This design was run with a modified .lib file in place of the original IHP SG13G2 PDK's. Gate delays, capacitances and power were changed (see the excerpt below), so these are not the results of the original IHP SG13G2. The PDK's .lef, .gds and wire RC files are unchanged.

$ cat config.mk
export PLATFORM = ihp-sg13g2
export DESIGN_NAME = vga_capture_monitor
export DESIGN_NICKNAME = d
export VERILOG_FILES = /design/src/rtl/vga_capture_monitor.sv
export SDC_FILE = /design/constraint.sdc
export NUM_CORES = 1
export LEC_CHECK = 0
export BUFFER_PORTS_ARGS = -buffer_cell sg13g2_buf_2
export CORE_MARGIN = 24
export CORE_UTILIZATION = 40
export CTS_CLUSTER_DIAMETER = 80
export CTS_CLUSTER_SIZE = 4
export DETAILED_ROUTE_END_ITERATION = 12
export GPL_TIMING_DRIVEN = 0
export LIB_FILES = /design/modified/sg13g2_stdcell_typ_1p20V_25C.lib
export PLACE_DENSITY_LB_ADDON = 0.25
export SETUP_SLACK_MARGIN = 0.5
export SYNTH_ARGS = -nofsm -noshare
export SYNTH_HDL_FRONTEND = slang
export SYNTH_SLANG_ARGS = --single-unit
$ cat constraint.sdc
create_clock -name clk -period 3.75 [get_ports clk]
set_input_delay 0.75 -clock clk [delete_from_list [all_inputs] [get_ports clk]]
set_output_delay 0.75 -clock clk [all_outputs]
set_load 0.1 [all_outputs]
$ cat src/rtl/vga_capture_monitor.sv
// -----------------------------------------------------------------------------
// vga_capture_monitor
//
// Receive-side checker for a VGA-style pixel stream. HS, VS and rgb are
// sampled on the pixel clock. Pixel coordinates are rebuilt using only the
// sync edges. Line and frame timing is checked against the configured mode
// (640x480@60 by default). The block reports lock, per-pixel data and
// timing violations.
//
// Ports
//   clk          in   1   pixel clock
//   reset        in   1   synchronous, active-low reset
//   HS           in   1   horizontal sync (asserted level = SYNC_POL)
//   VS           in   1   vertical sync   (asserted level = SYNC_POL)
//   rgb          in   8   pixel data
//   locked       out  1   line and frame timing locked
//   pix_valid    out  1   pix_* describes a visible pixel while locked
//   pix_x        out  11  recovered column of the sample on pix_rgb
//   pix_y        out  11  recovered row of the sample on pix_rgb
//   pix_rgb      out  8   rgb of that sample
//   frame_start  out  1   pulse together with pix_valid at x=0, y=0
//   err          out  1   one-cycle pulse on a timing violation while locked
//   err_cnt      out  8   saturating violation count
//
// Latency: a sample presented before edge N is registered at edge N and is
// visible on the outputs after edge N+1.
// -----------------------------------------------------------------------------
module vga_capture_monitor #(
  parameter int H_ACTIVE     = 640,
  parameter int H_TOTAL      = 800,
  parameter int H_SYNC_START = 656,
  parameter int H_SYNC_LEN   = 96,
  parameter int V_ACTIVE     = 480,
  parameter int V_TOTAL      = 525,
  parameter int V_SYNC_START = 490,
  parameter int SYNC_POL     = 0,
  parameter int LOCK_LINES   = 4
) (
  input  logic        clk,
  input  logic        reset,
  input  logic        HS,
  input  logic        VS,
  input  logic [7:0]  rgb,
  output logic        locked,
  output logic        pix_valid,
  output logic [10:0] pix_x,
  output logic [10:0] pix_y,
  output logic [7:0]  pix_rgb,
  output logic        frame_start,
  output logic        err,
  output logic [7:0]  err_cnt
);

  typedef enum logic [2:0] {
    SEARCH,
    H_ALIGN,
    V_ALIGN,
    V_CHECK,
    LOCKED
  } state_t;

  localparam logic [10:0] X_LAST    = 11'(H_TOTAL - 1);
  localparam logic [10:0] X_HS_RISE = 11'(H_SYNC_START);
  localparam logic [10:0] X_HS_FALL = 11'(H_SYNC_START + H_SYNC_LEN);
  localparam logic [10:0] X_ACT     = 11'(H_ACTIVE);
  localparam logic [10:0] Y_LAST    = 11'(V_TOTAL - 1);
  localparam logic [10:0] Y_VS_RISE = 11'(V_SYNC_START);
  localparam logic [10:0] Y_VS_FALL = 11'(V_SYNC_START + 2);
  localparam logic [10:0] Y_ACT     = 11'(V_ACTIVE);
  localparam logic [7:0]  LOCK_N    = 8'(LOCK_LINES);
  localparam logic        SYNC_LVL  = (SYNC_POL != 0);

  // Input stage. Syncs are stored as "asserted" flags, not raw levels, so
  // that the all-zero reset value means "not asserted" for either polarity.
  logic       hs_act_q, hs_act_d;
  logic       vs_act_q, vs_act_d;
  logic       hs_prev_q, hs_prev_d;
  logic       vs_prev_q, vs_prev_d;
  logic [7:0] rgb_q, rgb_d;

  // Tracking state.
  state_t      state_q, state_d;
  logic [7:0]  good_cnt_q, good_cnt_d;
  logic        rise_ok_q, rise_ok_d;
  logic [10:0] x_q, x_d;
  logic [10:0] y_q, y_d;

  // Output registers.
  logic [7:0]  pix_rgb_q, pix_rgb_d;
  logic        pix_valid_q, pix_valid_d;
  logic        frame_start_q, frame_start_d;
  logic        err_q, err_d;
  logic [7:0]  err_cnt_q, err_cnt_d;
  logic        locked_q, locked_d;

  // Combinational helpers.
  logic        hs_rise, hs_fall, vs_rise, vs_fall, vs_edge;
  logic [10:0] x_pred, y_pred;
  logic        bad_line, good_line, violation;

  // NOTE: every signal written here gets a default value first. Then no
  //       path through the case leaves one unassigned, so no latch is inferred.
  always_comb begin
    hs_act_d  = (HS == SYNC_LVL);
    vs_act_d  = (VS == SYNC_LVL);
    rgb_d     = rgb;
    hs_prev_d = hs_act_q;
    vs_prev_d = vs_act_q;

    hs_rise = hs_act_q & ~hs_prev_q;
    hs_fall = ~hs_act_q & hs_prev_q;
    vs_rise = vs_act_q & ~vs_prev_q;
    vs_fall = ~vs_act_q & vs_prev_q;
    vs_edge = vs_rise | vs_fall;

    // Free-running prediction for this sample, before any sync reload.
    x_pred = (x_q == X_LAST) ? 11'd0 : x_q + 11'd1;
    y_pred = y_q;
    if (!hs_rise && (x_q == X_LAST)) begin
      y_pred = (y_q == Y_LAST) ? 11'd0 : y_q + 11'd1;
    end

    // The HS reload wins. Every VS check below uses the reloaded x (x_d).
    x_d = hs_rise ? X_HS_RISE : x_pred;
    y_d = y_pred;

    // A rise off the predicted column means the line length was wrong. A
    // fall off the predicted column means the pulse width was wrong.
    bad_line  = (hs_rise && (x_pred != X_HS_RISE)) ||
                (hs_fall && (x_pred != X_HS_FALL));
    good_line = hs_fall && rise_ok_q && (x_pred == X_HS_FALL);

    rise_ok_d = rise_ok_q;
    if (hs_rise) begin
      rise_ok_d = (x_pred == X_HS_RISE);
    end

    state_d    = state_q;
    good_cnt_d = good_cnt_q;
    violation  = 1'b0;

    case (state_q)
      SEARCH: begin
        if (hs_rise) begin
          state_d    = H_ALIGN;
          good_cnt_d = 8'd0;
          // The first pulse only sets the phase of x. It was not checked.
          rise_ok_d  = 1'b0;
        end
      end
      H_ALIGN: begin
        if (bad_line) begin
          good_cnt_d = 8'd0;
        end else if (good_line) begin
          good_cnt_d = good_cnt_q + 8'd1;
          if (good_cnt_d >= LOCK_N) begin
            state_d = V_ALIGN;
          end
        end
      end
      V_ALIGN: begin
        if (vs_rise) begin
          y_d = Y_VS_RISE;
        end
        if (vs_edge && (x_d != 11'd0)) begin
          state_d = SEARCH;
        end else if (vs_rise) begin
          state_d = V_CHECK;
        end else if (bad_line) begin
          state_d = SEARCH;
        end
      end
      V_CHECK: begin
        if (bad_line) begin
          state_d = SEARCH;
        end else if (vs_rise) begin
          // A full frame of free counting must land back on the sync row.
          state_d = ((x_d == 11'd0) && (y_pred == Y_VS_RISE)) ? LOCKED : SEARCH;
        end
      end
      LOCKED: begin
        violation = bad_line ||
                    (vs_edge && (x_d != 11'd0)) ||
                    (vs_rise && (y_d != Y_VS_RISE)) ||
                    (vs_fall && (y_d != Y_VS_FALL));
        if (violation) begin
          state_d = SEARCH;
        end
      end
      default: state_d = SEARCH;
    endcase

    err_d         = violation;
    err_cnt_d     = (violation && (err_cnt_q != 8'hFF)) ? err_cnt_q + 8'd1 : err_cnt_q;
    locked_d      = (state_d == LOCKED);
    pix_valid_d   = locked_d && (x_d < X_ACT) && (y_d < Y_ACT);
    frame_start_d = pix_valid_d && (x_d == 11'd0) && (y_d == 11'd0);
    pix_rgb_d     = rgb_q;
  end

  // NOTE: registers are updated with non-blocking assignments. All flops
  //       then sample the values from before the edge, whatever the order
  //       of the statements. Every flop is plain state with a defined value
  //       after reset. There is no memory array here to leave unreset.
  always_ff @(posedge clk) begin
    if (!reset) begin
      hs_act_q      <= 1'b0;
      vs_act_q      <= 1'b0;
      hs_prev_q     <= 1'b0;
      vs_prev_q     <= 1'b0;
      rgb_q         <= 8'd0;
      state_q       <= SEARCH;
      good_cnt_q    <= 8'd0;
      rise_ok_q     <= 1'b0;
      x_q           <= 11'd0;
      y_q           <= 11'd0;
      pix_rgb_q     <= 8'd0;
      pix_valid_q   <= 1'b0;
      frame_start_q <= 1'b0;
      err_q         <= 1'b0;
      err_cnt_q     <= 8'd0;
      locked_q      <= 1'b0;
    end else begin
      hs_act_q      <= hs_act_d;
      vs_act_q      <= vs_act_d;
      hs_prev_q     <= hs_prev_d;
      vs_prev_q     <= vs_prev_d;
      rgb_q         <= rgb_d;
      state_q       <= state_d;
      good_cnt_q    <= good_cnt_d;
      rise_ok_q     <= rise_ok_d;
      x_q           <= x_d;
      y_q           <= y_d;
      pix_rgb_q     <= pix_rgb_d;
      pix_valid_q   <= pix_valid_d;
      frame_start_q <= frame_start_d;
      err_q         <= err_d;
      err_cnt_q     <= err_cnt_d;
      locked_q      <= locked_d;
    end
  end

  assign locked      = locked_q;
  assign pix_valid   = pix_valid_q;
  assign pix_x       = x_q;
  assign pix_y       = y_q;
  assign pix_rgb     = pix_rgb_q;
  assign frame_start = frame_start_q;
  assign err         = err_q;
  assign err_cnt     = err_cnt_q;

endmodule

$ cat ihp-sg13g2_excerpts/config.mk
# From ihp-sg13g2/config.mk (excerpt)
# A value set with ?= is a default, which the design's own settings replace.
export DONT_USE_CELLS += \
sg13g2_lgcp_1 \
sg13g2_sighold \
sg13g2_slgcp_1 \
sg13g2_dfrbp_2
export MIN_ROUTING_LAYER    ?= Metal2
export MAX_ROUTING_LAYER    ?= Metal5
$ cat ihp-sg13g2_excerpts/tech.lef
# From ihp-sg13g2/lef/sg13g2_tech.lef (excerpt)
LAYER Metal1
  TYPE ROUTING ;
  DIRECTION HORIZONTAL ;
  PITCH 0.42 ;
  WIDTH 0.16 ;
END Metal1
LAYER Metal2
  TYPE ROUTING ;
  DIRECTION VERTICAL ;
  PITCH 0.48 ;
  WIDTH 0.20 ;
END Metal2
LAYER Metal3
  TYPE ROUTING ;
  DIRECTION HORIZONTAL ;
  PITCH 0.42 ;
  WIDTH 0.20 ;
END Metal3
LAYER Metal4
  TYPE ROUTING ;
  DIRECTION VERTICAL ;
  PITCH 0.48 ;
  WIDTH 0.20 ;
END Metal4
LAYER Metal5
  TYPE ROUTING ;
  DIRECTION HORIZONTAL ;
  PITCH 0.42 ;
  WIDTH 0.20 ;
END Metal5
# From ihp-sg13g2/lef/sg13g2_stdcell.lef (excerpt)
SITE CoreSite
  CLASS CORE ;
  SIZE 0.48 BY 3.78 ;
END CoreSite
$ cat ihp-sg13g2_excerpts/setRC.tcl
# From ihp-sg13g2/setRC.tcl (excerpt)
# kohm/um and pF/um, for estimates until the routed wires are extracted.
set_layer_rc -layer Metal2 -resistance 2.53519E-03 -capacitance 1.69121E-04
set_layer_rc -layer Metal3 -resistance 1.54329E-03 -capacitance 1.82832E-04
set_layer_rc -layer Metal4 -resistance 6.31424E-04 -capacitance 1.66454E-04
set_layer_rc -layer Metal5 -resistance 6.84051E-04 -capacitance 8.57431E-05
set_wire_rc -signal -resistance 2.07259E-03 -capacitance 1.73072E-04
set_wire_rc -clock -resistance 2.48603E-03 -capacitance 1.44812E-04
$ cat ihp-sg13g2_excerpts/modified/cells.lib
/* modified .lib (not the original values) */
/* Excerpt of the modified library that the flow read. It holds, for a selection of cell families,
   the type with the most instances after synthesis of the first run. Some cells of the worst setup
   path after synthesis of the first run are included. Delay tables are given for some arcs of that
   path, cut to the rows and columns near its slews and loads. Where several tables fit an arc's
   edges, the slowest sets its delay; tables that set no delay on this path are left out. Further
   tables are examples, with their first few index points only. Other cells, attributes and tables
   are omitted. */
/* /design/modified/sg13g2_stdcell_typ_1p20V_25C.lib (modified) */
library (sg13g2_stdcell_typ_1p20V_25C) {
  delay_model : table_lookup;
  capacitive_load_unit (1,pf);
  leakage_power_unit : "1pW";
  time_unit : "1ns";
  voltage_unit : "1V";
  input_threshold_pct_fall : 50;
  input_threshold_pct_rise : 50;
  nom_voltage : 1.2;
  output_threshold_pct_fall : 50;
  output_threshold_pct_rise : 50;
  slew_lower_threshold_pct_fall : 20;
  slew_lower_threshold_pct_rise : 20;
  slew_upper_threshold_pct_fall : 80;
  slew_upper_threshold_pct_rise : 80;
  power_lut_template (POWER_7x7ds1) {
    variable_1 : input_transition_time;
    variable_2 : total_output_net_capacitance;
  }
  lu_table_template (TIMING_DELAY_7x7ds1) {
    variable_1 : input_net_transition;
    variable_2 : total_output_net_capacitance;
  }
  power_lut_template (passive_POWER_7x1ds1) {
    variable_1 : input_transition_time;
  }
  cell (sg13g2_a21oi_1) {
    area : 9.072;
    cell_leakage_power : 73.2653;
    pin (Y) {
      direction : "output";
      function : "!((A1*A2)+B1)";
    }
    pin (A1) {
      direction : "input";
      capacitance : 0.00352629;
      rise_capacitance : 0.00349353;
      fall_capacitance : 0.00355905;
    }
    pin (A2) {
      direction : "input";
      capacitance : 0.0035679;
      rise_capacitance : 0.00362211;
      fall_capacitance : 0.0035137;
    }
    pin (B1) {
      direction : "input";
      capacitance : 0.0033676;
      rise_capacitance : 0.0034501;
      fall_capacitance : 0.00328511;
    }
  }
  cell (sg13g2_a221oi_1) {
    area : 14.5152;
    pin (Y) {
      direction : "output";
      function : "!((A1*A2)+(B1*B2)+C1)";
      timing () {
        related_pin : "B1";
        timing_sense : negative_unate;
        timing_type : combinational;
        when : "(A1 * !A2 * B2 * !C1)";
        cell_rise (TIMING_DELAY_7x7ds1) {
          index_1 ("0.0186, 0.0966, 0.174, 0.3294");
          index_2 ("0.001, 0.0234");
          values ( \
            "0.157469, 0.488783", \
            "0.201473, 0.537817", \
            "0.233617, 0.580663", \
            "0.280398, 0.663762" \
          );
        }
      }
    }
    pin (A1) {
      direction : "input";
      capacitance : 0.00347086;
      rise_capacitance : 0.00344126;
      fall_capacitance : 0.00350046;
    }
    pin (A2) {
      direction : "input";
      capacitance : 0.00351289;
      rise_capacitance : 0.00356939;
      fall_capacitance : 0.0034564;
    }
    pin (B1) {
      direction : "input";
      capacitance : 0.0034217;
      rise_capacitance : 0.00341197;
      fall_capacitance : 0.00343143;
    }
    pin (B2) {
      direction : "input";
      capacitance : 0.00353409;
      rise_capacitance : 0.00360974;
      fall_capacitance : 0.00345845;
    }
    pin (C1) {
      direction : "input";
      capacitance : 0.0033414;
      rise_capacitance : 0.00343204;
      fall_capacitance : 0.00325076;
    }
  }
  cell (sg13g2_and2_1) {
    area : 9.072;
    cell_leakage_power : 52.2918;
    pin (X) {
      direction : "output";
      function : "(A*B)";
      internal_power () {
        related_pin : "B";
        rise_power (POWER_7x7ds1) {
          index_1 ("0.0186, 0.0966");
          index_2 ("0.001, 0.0234");
          values ( \
            "0.00643649, 0.006768", \
            "0.00623342, 0.00653018" \
          );
        }
      }
    }
    pin (A) {
      direction : "input";
      capacitance : 0.00282224;
      rise_capacitance : 0.00282425;
      fall_capacitance : 0.00282022;
    }
    pin (B) {
      direction : "input";
      capacitance : 0.00281509;
      rise_capacitance : 0.00287434;
      fall_capacitance : 0.00275584;
    }
  }
  cell (sg13g2_and4_1) {
    area : 14.5152;
    pin (X) {
      direction : "output";
      function : "(A*B*C*D)";
      timing () {
        related_pin : "B";
        timing_sense : positive_unate;
        timing_type : combinational;
        cell_rise (TIMING_DELAY_7x7ds1) {
          index_1 ("0.3294, 0.6408");
          index_2 ("0.001, 0.0234");
          values ( \
            "0.364706, 0.512397", \
            "0.454996, 0.612696" \
          );
        }
      }
    }
    pin (A) {
      direction : "input";
      capacitance : 0.00263044;
      rise_capacitance : 0.0026156;
      fall_capacitance : 0.00264529;
    }
    pin (B) {
      direction : "input";
      capacitance : 0.00277033;
      rise_capacitance : 0.00280859;
      fall_capacitance : 0.00273205;
    }
    pin (C) {
      direction : "input";
      capacitance : 0.00276522;
      rise_capacitance : 0.00281382;
      fall_capacitance : 0.00271663;
    }
    pin (D) {
      direction : "input";
      capacitance : 0.00277406;
      rise_capacitance : 0.00283313;
      fall_capacitance : 0.00271497;
    }
  }
  cell (sg13g2_buf_1) {
    area : 7.2576;
    cell_leakage_power : 69.4997;
    pin (X) {
      direction : "output";
      function : "A";
    }
    pin (A) {
      direction : "input";
      capacitance : 0.00203705;
      rise_capacitance : 0.00206346;
      fall_capacitance : 0.00201065;
    }
  }
  cell (sg13g2_buf_2) {
    area : 9.072;
    pin (X) {
      direction : "output";
      function : "A";
      timing () {
        related_pin : "A";
        timing_sense : positive_unate;
        timing_type : combinational;
        cell_rise (TIMING_DELAY_7x7ds1) {
          index_1 ("0.0186, 0.0966, 0.174");
          index_2 ("0.001, 0.0468, 0.078");
          values ( \
            "0.068964, 0.155228, 0.209059", \
            "0.115015, 0.202609, 0.256381", \
            "0.144812, 0.234228, 0.288082" \
          );
        }
      }
    }
    pin (A) {
      direction : "input";
      capacitance : 0.00235733;
      rise_capacitance : 0.0023967;
      fall_capacitance : 0.00231797;
    }
  }
  cell (sg13g2_dfrbpq_1) {
    area : 48.9888;
    cell_leakage_power : 219.522;
    pin (Q) {
      direction : "output";
      function : "IQ";
      timing () {
        related_pin : "CLK";
        timing_sense : non_unate;
        timing_type : rising_edge;
        cell_rise (TIMING_DELAY_7x7ds1) {
          index_1 ("0.0186, 0.0966, 0.174");
          index_2 ("0.0648, 0.108, 0.18, 0.3");
          values ( \
            "0.309803, 0.419781, 0.603024, 0.908288", \
            "0.344674, 0.454726, 0.638085, 0.943948", \
            "0.368158, 0.478176, 0.661463, 0.968604" \
          );
        }
      }
    }
    pin (CLK) {
      direction : "input";
      capacitance : 0.00312974;
      rise_capacitance : 0.00335537;
      fall_capacitance : 0.0028665;
      internal_power () {
        rise_power (passive_POWER_7x1ds1) {
          index_1 ("0.0186, 0.0966");
          values ( \
            "0.00817463, 0.00788877" \
          );
        }
      }
    }
    pin (D) {
      direction : "input";
      capacitance : 0.00160417;
      rise_capacitance : 0.00159277;
      fall_capacitance : 0.00161558;
    }
    pin (RESET_B) {
      direction : "input";
      capacitance : 0.00574793;
      rise_capacitance : 0.00575915;
      fall_capacitance : 0.00573857;
    }
    ff (IQ,IQN) {
      clear : "RESET_B'";
      clocked_on : "CLK";
      next_state : "D";
    }
  }
  cell (sg13g2_inv_1) {
    area : 5.4432;
    cell_leakage_power : 46.6224;
    pin (Y) {
      direction : "output";
      function : "!(A)";
      timing () {
        related_pin : "A";
        timing_sense : negative_unate;
        timing_type : combinational;
        cell_rise (TIMING_DELAY_7x7ds1) {
          index_1 ("0.0186, 0.0966, 0.174");
          index_2 ("0.001, 0.0234, 0.039");
          values ( \
            "0.0222099, 0.0916887, 0.138388", \
            "0.0430201, 0.137569, 0.186129", \
            "0.053416, 0.173912, 0.228136" \
          );
        }
      }
    }
    pin (A) {
      direction : "input";
      capacitance : 0.00324022;
      rise_capacitance : 0.0032987;
      fall_capacitance : 0.00318175;
    }
  }
  cell (sg13g2_mux2_1) {
    area : 18.144;
    cell_leakage_power : 105.926;
    pin (X) {
      direction : "output";
      function : "(!S*A0)+(S*A1)";
      timing () {
        related_pin : "A0";
        timing_sense : positive_unate;
        timing_type : combinational;
        cell_rise (TIMING_DELAY_7x7ds1) {
          index_1 ("0.0186, 0.0966");
          index_2 ("0.001, 0.0234, 0.039");
          values ( \
            "0.102647, 0.1944, 0.252074", \
            "0.148788, 0.240974, 0.298773" \
          );
        }
      }
    }
    pin (A0) {
      direction : "input";
      capacitance : 0.00280836;
      rise_capacitance : 0.00285124;
      fall_capacitance : 0.00276546;
    }
    pin (A1) {
      direction : "input";
      capacitance : 0.00291346;
      rise_capacitance : 0.00295617;
      fall_capacitance : 0.00287074;
    }
    pin (S) {
      direction : "input";
      capacitance : 0.00510081;
      rise_capacitance : 0.00514756;
      fall_capacitance : 0.00505407;
    }
  }
  cell (sg13g2_nand2_1) {
    area : 7.2576;
    cell_leakage_power : 37.373;
    pin (Y) {
      direction : "output";
      function : "!(A*B)";
    }
    pin (A) {
      direction : "input";
      capacitance : 0.00242418;
      rise_capacitance : 0.00245922;
      fall_capacitance : 0.00238914;
    }
    pin (B) {
      direction : "input";
      capacitance : 0.00250162;
      rise_capacitance : 0.00260067;
      fall_capacitance : 0.00240257;
    }
  }
  cell (sg13g2_nand3_1) {
    area : 9.072;
    pin (Y) {
      direction : "output";
      function : "!(A*B*C)";
      timing () {
        related_pin : "C";
        timing_sense : negative_unate;
        timing_type : combinational;
        cell_fall (TIMING_DELAY_7x7ds1) {
          index_1 ("0.174, 0.3294");
          index_2 ("0.001, 0.0234, 0.039");
          values ( \
            "0.158824, 0.397791, 0.548299", \
            "0.195966, 0.469732, 0.62891" \
          );
        }
      }
    }
    pin (A) {
      direction : "input";
      capacitance : 0.00241901;
      rise_capacitance : 0.00244922;
      fall_capacitance : 0.00238879;
    }
    pin (B) {
      direction : "input";
      capacitance : 0.00252797;
      rise_capacitance : 0.00261652;
      fall_capacitance : 0.00243942;
    }
    pin (C) {
      direction : "input";
      capacitance : 0.0025025;
      rise_capacitance : 0.00260421;
      fall_capacitance : 0.0024008;
    }
  }
  cell (sg13g2_nor2_1) {
    area : 7.2576;
    cell_leakage_power : 32.3402;
    pin (Y) {
      direction : "output";
      function : "!(A+B)";
      internal_power () {
        related_pin : "B";
        rise_power (POWER_7x7ds1) {
          index_1 ("0.0186, 0.0966");
          index_2 ("0.001, 0.0234, 0.039");
          values ( \
            "0.00182498, 0.00216632, 0.00216837", \
            "0.00175682, 0.00195938, 0.0019884" \
          );
        }
      }
    }
    pin (A) {
      direction : "input";
      capacitance : 0.00343597;
      rise_capacitance : 0.00340376;
      fall_capacitance : 0.00346817;
    }
    pin (B) {
      direction : "input";
      capacitance : 0.00329854;
      rise_capacitance : 0.00338183;
      fall_capacitance : 0.00321523;
    }
  }
  cell (sg13g2_nor4_1) {
    area : 10.8864;
    pin (Y) {
      direction : "output";
      function : "!(A+B+C+D)";
      timing () {
        related_pin : "C";
        timing_sense : negative_unate;
        timing_type : combinational;
        cell_rise (TIMING_DELAY_7x7ds1) {
          index_1 ("0.0186, 0.0966");
          index_2 ("0.001, 0.0234");
          values ( \
            "0.128873, 0.481203", \
            "0.160467, 0.515311" \
          );
        }
      }
    }
    pin (A) {
      direction : "input";
      capacitance : 0.00337503;
      rise_capacitance : 0.00333621;
      fall_capacitance : 0.00341383;
    }
    pin (B) {
      direction : "input";
      capacitance : 0.00339339;
      rise_capacitance : 0.00338307;
      fall_capacitance : 0.0034037;
    }
    pin (C) {
      direction : "input";
      capacitance : 0.00335873;
      rise_capacitance : 0.00337437;
      fall_capacitance : 0.00334308;
    }
    pin (D) {
      direction : "input";
      capacitance : 0.00320083;
      rise_capacitance : 0.00330464;
      fall_capacitance : 0.00309702;
    }
  }
  cell (sg13g2_o21ai_1) {
    area : 9.072;
    cell_leakage_power : 54.4552;
    pin (Y) {
      direction : "output";
      function : "!((A1+A2)*B1)";
      timing () {
        related_pin : "A2";
        timing_sense : negative_unate;
        timing_type : combinational;
        cell_fall (TIMING_DELAY_7x7ds1) {
          index_1 ("0.3294, 0.6408");
          index_2 ("0.001, 0.0234");
          values ( \
            "0.157125, 0.424924", \
            "0.184275, 0.54711" \
          );
        }
      }
    }
    pin (A1) {
      direction : "input";
      capacitance : 0.0034727;
      rise_capacitance : 0.00356811;
      fall_capacitance : 0.00337729;
    }
    pin (A2) {
      direction : "input";
      capacitance : 0.00344082;
      rise_capacitance : 0.00363337;
      fall_capacitance : 0.00324827;
    }
    pin (B1) {
      direction : "input";
      capacitance : 0.00330592;
      rise_capacitance : 0.00339861;
      fall_capacitance : 0.00321323;
    }
  }
  cell (sg13g2_or2_2) {
    area : 10.8864;
    cell_leakage_power : 104.234;
    pin (X) {
      direction : "output";
      function : "(A+B)";
      timing () {
        related_pin : "A";
        timing_sense : positive_unate;
        timing_type : combinational;
        cell_rise (TIMING_DELAY_7x7ds1) {
          index_1 ("0.0186, 0.0966");
          index_2 ("0.001, 0.0468, 0.078");
          values ( \
            "0.0639143, 0.13266, 0.174567", \
            "0.103797, 0.17328, 0.215172" \
          );
        }
      }
    }
    pin (A) {
      direction : "input";
      capacitance : 0.00279994;
      rise_capacitance : 0.00278658;
      fall_capacitance : 0.00281331;
    }
    pin (B) {
      direction : "input";
      capacitance : 0.00260334;
      rise_capacitance : 0.00266307;
      fall_capacitance : 0.00254359;
    }
  }
  cell (sg13g2_tiehi) {
    area : 7.2576;
    cell_leakage_power : 33.0977;
    pin (L_HI) {
      direction : "output";
      function : "1";
    }
  }
  cell (sg13g2_xnor2_1) {
    area : 14.5152;
    cell_leakage_power : 74.0115;
    pin (Y) {
      direction : "output";
      function : "!(A^B)";
      timing () {
        related_pin : "A";
        timing_sense : non_unate;
        timing_type : combinational;
        cell_rise (TIMING_DELAY_7x7ds1) {
          index_1 ("0.0186, 0.0966");
          index_2 ("0.001, 0.0234, 0.039");
          values ( \
            "0.0723468, 0.247932, 0.367542", \
            "0.108977, 0.290715, 0.410809" \
          );
        }
      }
    }
    pin (A) {
      direction : "input";
      capacitance : 0.00455365;
      rise_capacitance : 0.00458053;
      fall_capacitance : 0.00452677;
    }
    pin (B) {
      direction : "input";
      capacitance : 0.00412153;
      rise_capacitance : 0.00413878;
      fall_capacitance : 0.00410428;
    }
  }
}
(results with the modified .lib)
# --- The excerpt's cells in the synthesized netlist of the first run ---
synth_cells_by_type:
  columns: ["cell", "n", "area_um2"]
  rows:
  - ["dfrbpq_1", 65, 3184.3]
  - ["nor2_1", 47, 341.1]
  - ["nand2_1", 31, 225.0]
  - ["and2_1", 30, 272.2]
  - ["a21oi_1", 29, 263.1]
  - ["o21ai_1", 19, 172.4]
  - ["nand3_1", 18, 163.3]
  - ["inv_1", 18, 98.0]
  - ["xnor2_1", 12, 174.2]
  - ["buf_1", 10, 72.6]
  - ["nor4_1", 9, 98.0]
  - ["mux2_1", 7, 127.0]
  - ["a221oi_1", 7, 101.6]
  - ["and4_1", 4, 58.1]
  - ["or2_2", 2, 21.8]
  - ["buf_2", 1, 9.1]
  - ["tiehi", 1, 7.3]
  - ["types not in the excerpt (21)", 83, 963.1]
  - ["total", 393, 6351.9]

# --- Cell delays on the worst setup path before layout of the first run ---
# Ideal clock, no wire load.
synth_launch:
  kind: "reg-to-reg"
  launch_clk_at_ns: 0.0000
synth_arcs:
  columns: ["cell", "arc", "edge_in_out", "input_slew_ns", "output_load_pF", "arc_delay_ns", "out_arrival_ns"]
  rows:
  - ["dfrbpq_1", "CLK to Q", "rise to rise", 0.0000, 0.1182, 0.4374, 0.4374]
  - ["and4_1", "B to X", "rise to rise", 0.4446, 0.0024, 0.4075, 0.8449]
  - ["buf_2", "A to X", "rise to rise", 0.0806, 0.0277, 0.1564, 1.0013]
  - ["nand3_1", "B to Y", "rise to fall", 0.0839, 0.0032, 0.1415, 1.1428]
  - ["buf_4", "A to X", "fall to fall", 0.1231, 0.0384, 0.1660, 1.3087]
  - ["nor4_1", "C to Y", "fall to rise", 0.0573, 0.0026, 0.1699, 1.4786]
  - ["nand3_1", "C to Y", "rise to fall", 0.1756, 0.0069, 0.2224, 1.7010]
  - ["a221oi_1", "B2 to Y", "fall to rise", 0.1973, 0.0097, 0.4020, 2.1030]
  - ["o21ai_1", "A2 to Y", "rise to fall", 0.3299, 0.0069, 0.2273, 2.3303]
  - ["a221oi_1", "B1 to Y", "fall to rise", 0.1538, 0.0044, 0.2776, 2.6078]
  - ["and4_1", "C to X", "rise to rise", 0.2206, 0.0016, 0.3327, 2.9405]
synth_capture:
  arrival_time_ns: 2.9405
  required_ns: 3.6290
  slack_ns: 0.6885

(results with the modified .lib)
==> metrics.txt, run 1 <==
number of antenna violations at the first check in global routing=0; setup TNS=0 ns; Fmax=331 MHz; DRC violation count after routing=0; library cell with the highest instance count after synthesis=sg13g2_dfrbpq_1; detailed placer's ending HPWL=between 9 and 10 mm; post-CTS clock slew at the launch and capture registers of the worst setup and hold paths=0.04 ns; vias in the first global route=3180; RSZ-0062 raised after global routing=false; number of hold buffers added after cts=0; simple logic cell fraction of the synthesized area=29.1%; fin. max-slew vios=0; overall track demand over capacity in global routing=5.70%; count of vias placed by the detailed router=3182; total of warnings raised by yosys=1; clock root buffer=sg13g2_buf_4; number of max-fanout violations in the final report=1; type of element launching the critical path=flop; required time of the critical path=4.03 ns; placement-stage cell area=7360 sq um; Vert. Die Dim=174 um; CP endpoint kind=flop; maximum clock skew at final layout=between 0.005 and 0.006 ns; Worst Setup Path Type=reg -> reg; Final Hold Violating Endpoints=0; compound-gate portion of the synthesized area=10.4%; die area=30300 sq um; routed wire length=12.6 mm; Routed Antenna Nets=0; I/O pin count=54; Final period util=between 80% and 90%; post-route design area=8050 sq um; worst hold slack after final layout=approximately 0.29 ns; syn avg cell area=16.2 sq um; maximum ir drop on the vdd rail=2.10 mV; standard cell core area=roughly 15000 sq um; later-pin clock latency in the skew report=0.40 ns; number of buffers created by CTS=17; pin slew with the least headroom to its limit=0.551 ns; count of maximum capacitance violations=0; DRC marker count from the first detailed-route iteration=156; xor and xnor fraction of the mapped netlist area=about 4.3%; CTS tree=built; Max Root-Sink Buffers=2; input/output buffers=52; type of the most critical hold path=reg -> reg; power per cell area=161 nW/um^2; total power after layout=0.00129 W; nets@finish=568; number of inserted filler cells in the final layout=881; result of the run=finished, violations left; biggest area consumer among synthesized cells=sg13g2_dfrbpq_1; crit path DAT=approximately 3.3 ns; leakage=269 nW; Via density=5.59; pin count of the biggest net entering global routing=17; largest driver fanout on the critical path=8; share of cell area taken by muxes after synthesis=roughly 2%; share of Yosys cell area claimed by the top area cell type=50.1%; detailed-routing iteration count for the pre-antenna-repair pass=4; area added between synthesis and finish=26.8%; routability-driven placement congestion ratio=0.499; cells taking the most area after synthesis=sg13g2_dfrbpq_1, sg13g2_nor2_1, sg13g2_and2_1; initial core utilization=a little over two fifths; width of the chip=174 um; Seq/Total Area, Yosys=50.1%; global-route congestion overflow total=0; # rows=32; number of sinks handled by clock tree synthesis=65; number of synthesized register bits=65; flip-flop and latch area=around 3200 sq um; final critical delay including setup and external delays=between 3 and 4 ns; netlist area before placement=~6400 sq um; number of unique standard cell types used by synthesis=38; violated checks=fanout limit; fraction of final layout cells with drive strength greater than 1=18.1%; Post-Syn Instances=just under 400; tap cells=0; worst max-slew margin expressed relative to the limit=around four fifths; most instantiated cells after synthesis=sg13g2_dfrbpq_1, sg13g2_nor2_1, sg13g2_nand2_1; area of the multi-input gates=2950 sq um; final setup violation count=0; top_reg_cell synth=sg13g2_dfrbpq_1; dominant combinational cell family by area after synthesis=simple AND/OR/NAND/NOR gates; first-pass GRT wire length=approximately 20 mm; Routed WL per cell=22.2 um; antenna cells=0; H-tree depth=4
area by class of cell:
type                    count  share of cell area (%)
repair buffers             80                    8.92
tie cells                  65                    5.86
multi-input cells         294                    36.6
inverters                  19                    1.31
clock inverters            15                    1.01
plain buffers              14                    1.78
clock buffers              17                    4.87
flip-flops and latches     65                    39.6
cell usage in the layout, fill, tap and decap left out, types with 6 or more instances in the layout:
| master | n |
|---|---|
| sg13g2_tiehi | 65 |
| sg13g2_dfrbpq_1 | 60 |
| sg13g2_buf_2 | 55 |
| sg13g2_nor2_1 | 46 |
| sg13g2_buf_1 | 33 |
| sg13g2_inv_1 | 33 |
| sg13g2_and2_1 | 30 |
| sg13g2_nand2_1 | 30 |
| sg13g2_a21oi_1 | 29 |
| sg13g2_buf_8 | 20 |
| sg13g2_o21ai_1 | 19 |
| sg13g2_nand3_1 | 18 |
| sg13g2_nand4_1 | 13 |
| sg13g2_xnor2_1 | 12 |
| sg13g2_nor3_1 | 11 |
| sg13g2_nor2b_1 | 8 |
| sg13g2_a22oi_1 | 8 |
| sg13g2_a221oi_1 | 7 |
| sg13g2_xor2_1 | 7 |
| sg13g2_mux2_1 | 7 |
| sg13g2_nor4_1 | 7 |
| sg13g2_nand2b_1 | 6 |
metrics by stage:
stage / util, % / worst slack [ns] / std cells
global placement: 47.9 / 0.386 / 509
detailed placement: 48.4 / 0.112 / 519
global route: 52.9 / 0.467 / 569
CTS: 52.0 / 0.533 / 559
finish: 52.9 / 0.726 / 569
floorplan: - / 0.688 / 457
worst max-delay path, cell delays in order, from the launching register on:
cell	delay, ns
sg13g2_dfrbpq_2	0.19
sg13g2_and4_1	0.27
sg13g2_buf_2	0.12
sg13g2_buf_8	0.10
sg13g2_nand3_1	0.13
sg13g2_buf_4	0.15
sg13g2_buf_8	0.11
sg13g2_nor4_2	0.13
sg13g2_nand3_1	0.24
sg13g2_a221oi_1	0.36
sg13g2_buf_2	0.19
sg13g2_o21ai_1	0.16
sg13g2_a221oi_1	0.29
sg13g2_buf_2	0.18
sg13g2_and4_1	0.27
power by group:
part / switching (W) / internal (W)
combinational: 0.0000664 / 0.0000197
clock: 0.000216 / 0.000283
sequential: 0.00000611 / 0.000704
kinds of logic (layout without fill, tap and decap cells):
| kind of cell | after synthesis | count (layout) |
|---|---|---|
| xor gates and xnor gates | 19 | 19 |
| and+or+nand+nor | 202 | 202 |
| buffers and inverters | 33 | 145 |
| other | 1 | 65 |
| DFF | 65 | 65 |
| AOI/OAI and AO/OA | 66 | 66 |
| muxes | 7 | 7 |
routing by layer:
metal	vias to the layer above	track usage (%)	routed length (um)
Metal5	-	0	25
Metal4	2	0	425
Metal3	89	9.06	5460
Metal2	1407	14.3	6730
Metal1	1684	-	-
path summary, 6_finish.rpt:
kind | from | endpoint | slack (ns) | cells after the start
worst max register to register | pix_x[3] | frame_start | 0.73 | 14
worst min register to register | pix_x[0] | pix_x[0] | 0.29 | 1
worst max-delay path | pix_x[3] | frame_start | 0.73 | 14
worst min-delay path | pix_x[0] | pix_x[0] | 0.29 | 1
what timing repair did:
action | CTS | global route
pin swaps | 5 | 12
setup buffers | 8 | 10
resized for setup | 3 | 16
hold endpoints to repair | 0 | 0
endpoints found under the setup margin | 10 | 16
registers in the layout, indices dropped and copies added (netlist names), 3 cells and up:
register / cells
err_cnt: 8
good_cnt_q: 8
pix_rgb: 8
pix_rgb_d: 8
pix_x: 11
pix_y: 11
state_q: 3
(Power assumes the default switching activity.)
==> run 2, diff against run 1 <==
- clock period: 3.75 -> 2.9 ns (I/O delays scaled with it)
(results with the modified .lib)
==> metrics.txt, run 2 (same netlist as run 1, synthesis figures left out) <==
Via density=5.62; leakage=253 nW; Final Hold Violating Endpoints=0; worst hold slack after final layout=0.287 ns; Routed Antenna Nets=0; detailed-routing iteration count for the pre-antenna-repair pass=5; input/output buffers=52; fraction of final layout cells with drive strength greater than 1=23.7%; total power after layout=0.00169 W; fin. max-slew vios=0; detailed placer's ending HPWL=between 9 and 10 mm; number of max-fanout violations in the final report=1; nets@finish=607; DRC violation count after routing=0; post-CTS clock slew at the launch and capture registers of the worst setup and hold paths=0.04 ns; RSZ-0062 raised after global routing=true; H-tree depth=4; first-pass GRT wire length=~21 mm; post-route design area=8610 sq um; Max Root-Sink Buffers=2; tap cells=0; width of the chip=174 um; standard cell core area=15200 sq um; fin cells=just over 600; number of antenna violations at the first check in global routing=0; area added between synthesis and finish=35.6%; global-route congestion overflow total=0; Routed WL per cell=roughly 23 um; required time of the critical path=3.17 ns; die area=just over 30000 sq um; cell with the largest stage delay on the worst path=sg13g2_a221oi_1; Final period util=104%; final critical delay including setup and external delays=around 3 ns; placement-stage cell area=7460 sq um; later-pin clock latency in the skew report=0.40 ns; DRC marker count from the first detailed-route iteration=between 200 and 300; vias in the first global route=3298; routed wire length=between 10 and 15 mm; Fmax=332 MHz; number of sinks handled by clock tree synthesis=65; routability-driven placement congestion ratio=0.504; highest-count cells in the layout ignoring fill and taps=sg13g2_tiehi, sg13g2_buf_2, sg13g2_buf_1; final setup violation count=11; slack of the critical path=-0.112 ns; Vert. Die Dim=~170 um; maximum ir drop on the vdd rail=4.85 mV; number of buffers created by CTS=17; worst max-slew margin expressed relative to the limit=83.0%; I/O pin count=54; pin slew with the least headroom to its limit=0.426 ns; result of the run=finished, violations left; pin count of the biggest net entering global routing=17; number of hold buffers added after cts=0; # rows=32; maximum clock skew at final layout=0.00768 ns; type of element launching the critical path=flop; Placed Instances=around 520; overall track demand over capacity in global routing=under 10%; violated checks=fanout limit, setup timing; maximum cell stage delay along the critical path=just over 0.3 ns; antenna cells=0; count of vias placed by the detailed router=3418; CTS tree=built; initial core utilization=41.8%; power per cell area=196 nW/um^2; Worst Setup Path Type=reg -> reg; crit path DAT=roughly 3.3 ns; largest driver fanout on the critical path=8; type of the most critical hold path=reg -> reg; count of maximum capacitance violations=0; worst slack, placed=-0.732 ns; CP endpoint kind=flop; clock root buffer=sg13g2_buf_4; CP Cell Sequence=and4_1 > buf_8 > buf_16 > nand3_1 > buf_4 > buf_16 > nor4_2 > nand3b_1 > a221oi_1 > buf_1 > o21ai_1 > a221oi_1 > buf_2 > and4_1
[run 2: cell types whose count changed in the layout (fill, tap and decap cells not counted), sizes merged]
cell  previous run  this run
buf            111       150
[run 2: area by class of cell]
| cell class | instances | area [sq um] |
|---|---|---|
| multi-input cells | 294 | 3050 |
| flip-flops and latches | 65 | 3200 |
| plain buffers | 14 | 174 |
| clock buffers | 17 | 392 |
| tie cells | 65 | 472 |
| inverters | 19 | 105 |
| clock inverters | 15 | 81.6 |
| repair buffers | 119 | 1140 |
| fillers | 856 | 6600 |
[run 2: per-stage QoR]
step | utilization [%] | setup TNS, ns
2_1_floorplan | - | 0
3_3_place_gp | 48.6 | -0.663
3_5_place_dp | 49.1 | -4.09
4_1_cts | 55.1 | -0.200
5_1_grt | 56.6 | -2.39
6_report | 56.6 | -0.757
[run 2: report_power, final]
part / internal [W] / switching (W)
combinational: 0.0000322 / 0.0000935
clock: 0.000366 / 0.000280
sequential: 0.000911 / 0.00000625
total: 0.00131 / 0.000380
[run 2: worst max-delay path, delay by kind of cell, from the launching register on]
kind | cells | cell delay, ns
AOI/OAI and AO/OA | 3 | 0.77
buffers and inverters | 6 | 0.80
DFF | 1 | 0.17
and+or+nand+nor | 5 | 1.13
[run 2: what timing repair did]
| item | 4_1_cts | 5_1_grt |
|---|---|---|
| gates resized for setup | 22 | 13 |
| pin swaps | 18 | 26 |
| setup endpoints to repair | 25 | 25 |
| setup buffers | 36 | 21 |
[run 2: final timing paths]
path | slack, ns | depth (start not counted) | startpoint | to
setup / recovery | -0.11 | 14 | pix_x[1] | frame_start
hold / removal | 0.29 | 1 | pix_rgb_d[2] | pix_rgb[2]
setup reg to reg | -0.11 | 14 | pix_x[1] | frame_start
hold reg to reg | 0.29 | 1 | pix_rgb_d[2] | pix_rgb[2]
[run 2: metal layers]
metal | vias up | wire [um] | global-route usage, %
Metal3 | 143 | 5780 | 9.11
Metal1 | 1771 | - | -
Metal4 | 6 | 837 | 0.203
Metal2 | 1498 | 7390 | 16.0
Metal5 | - | 30 | 0
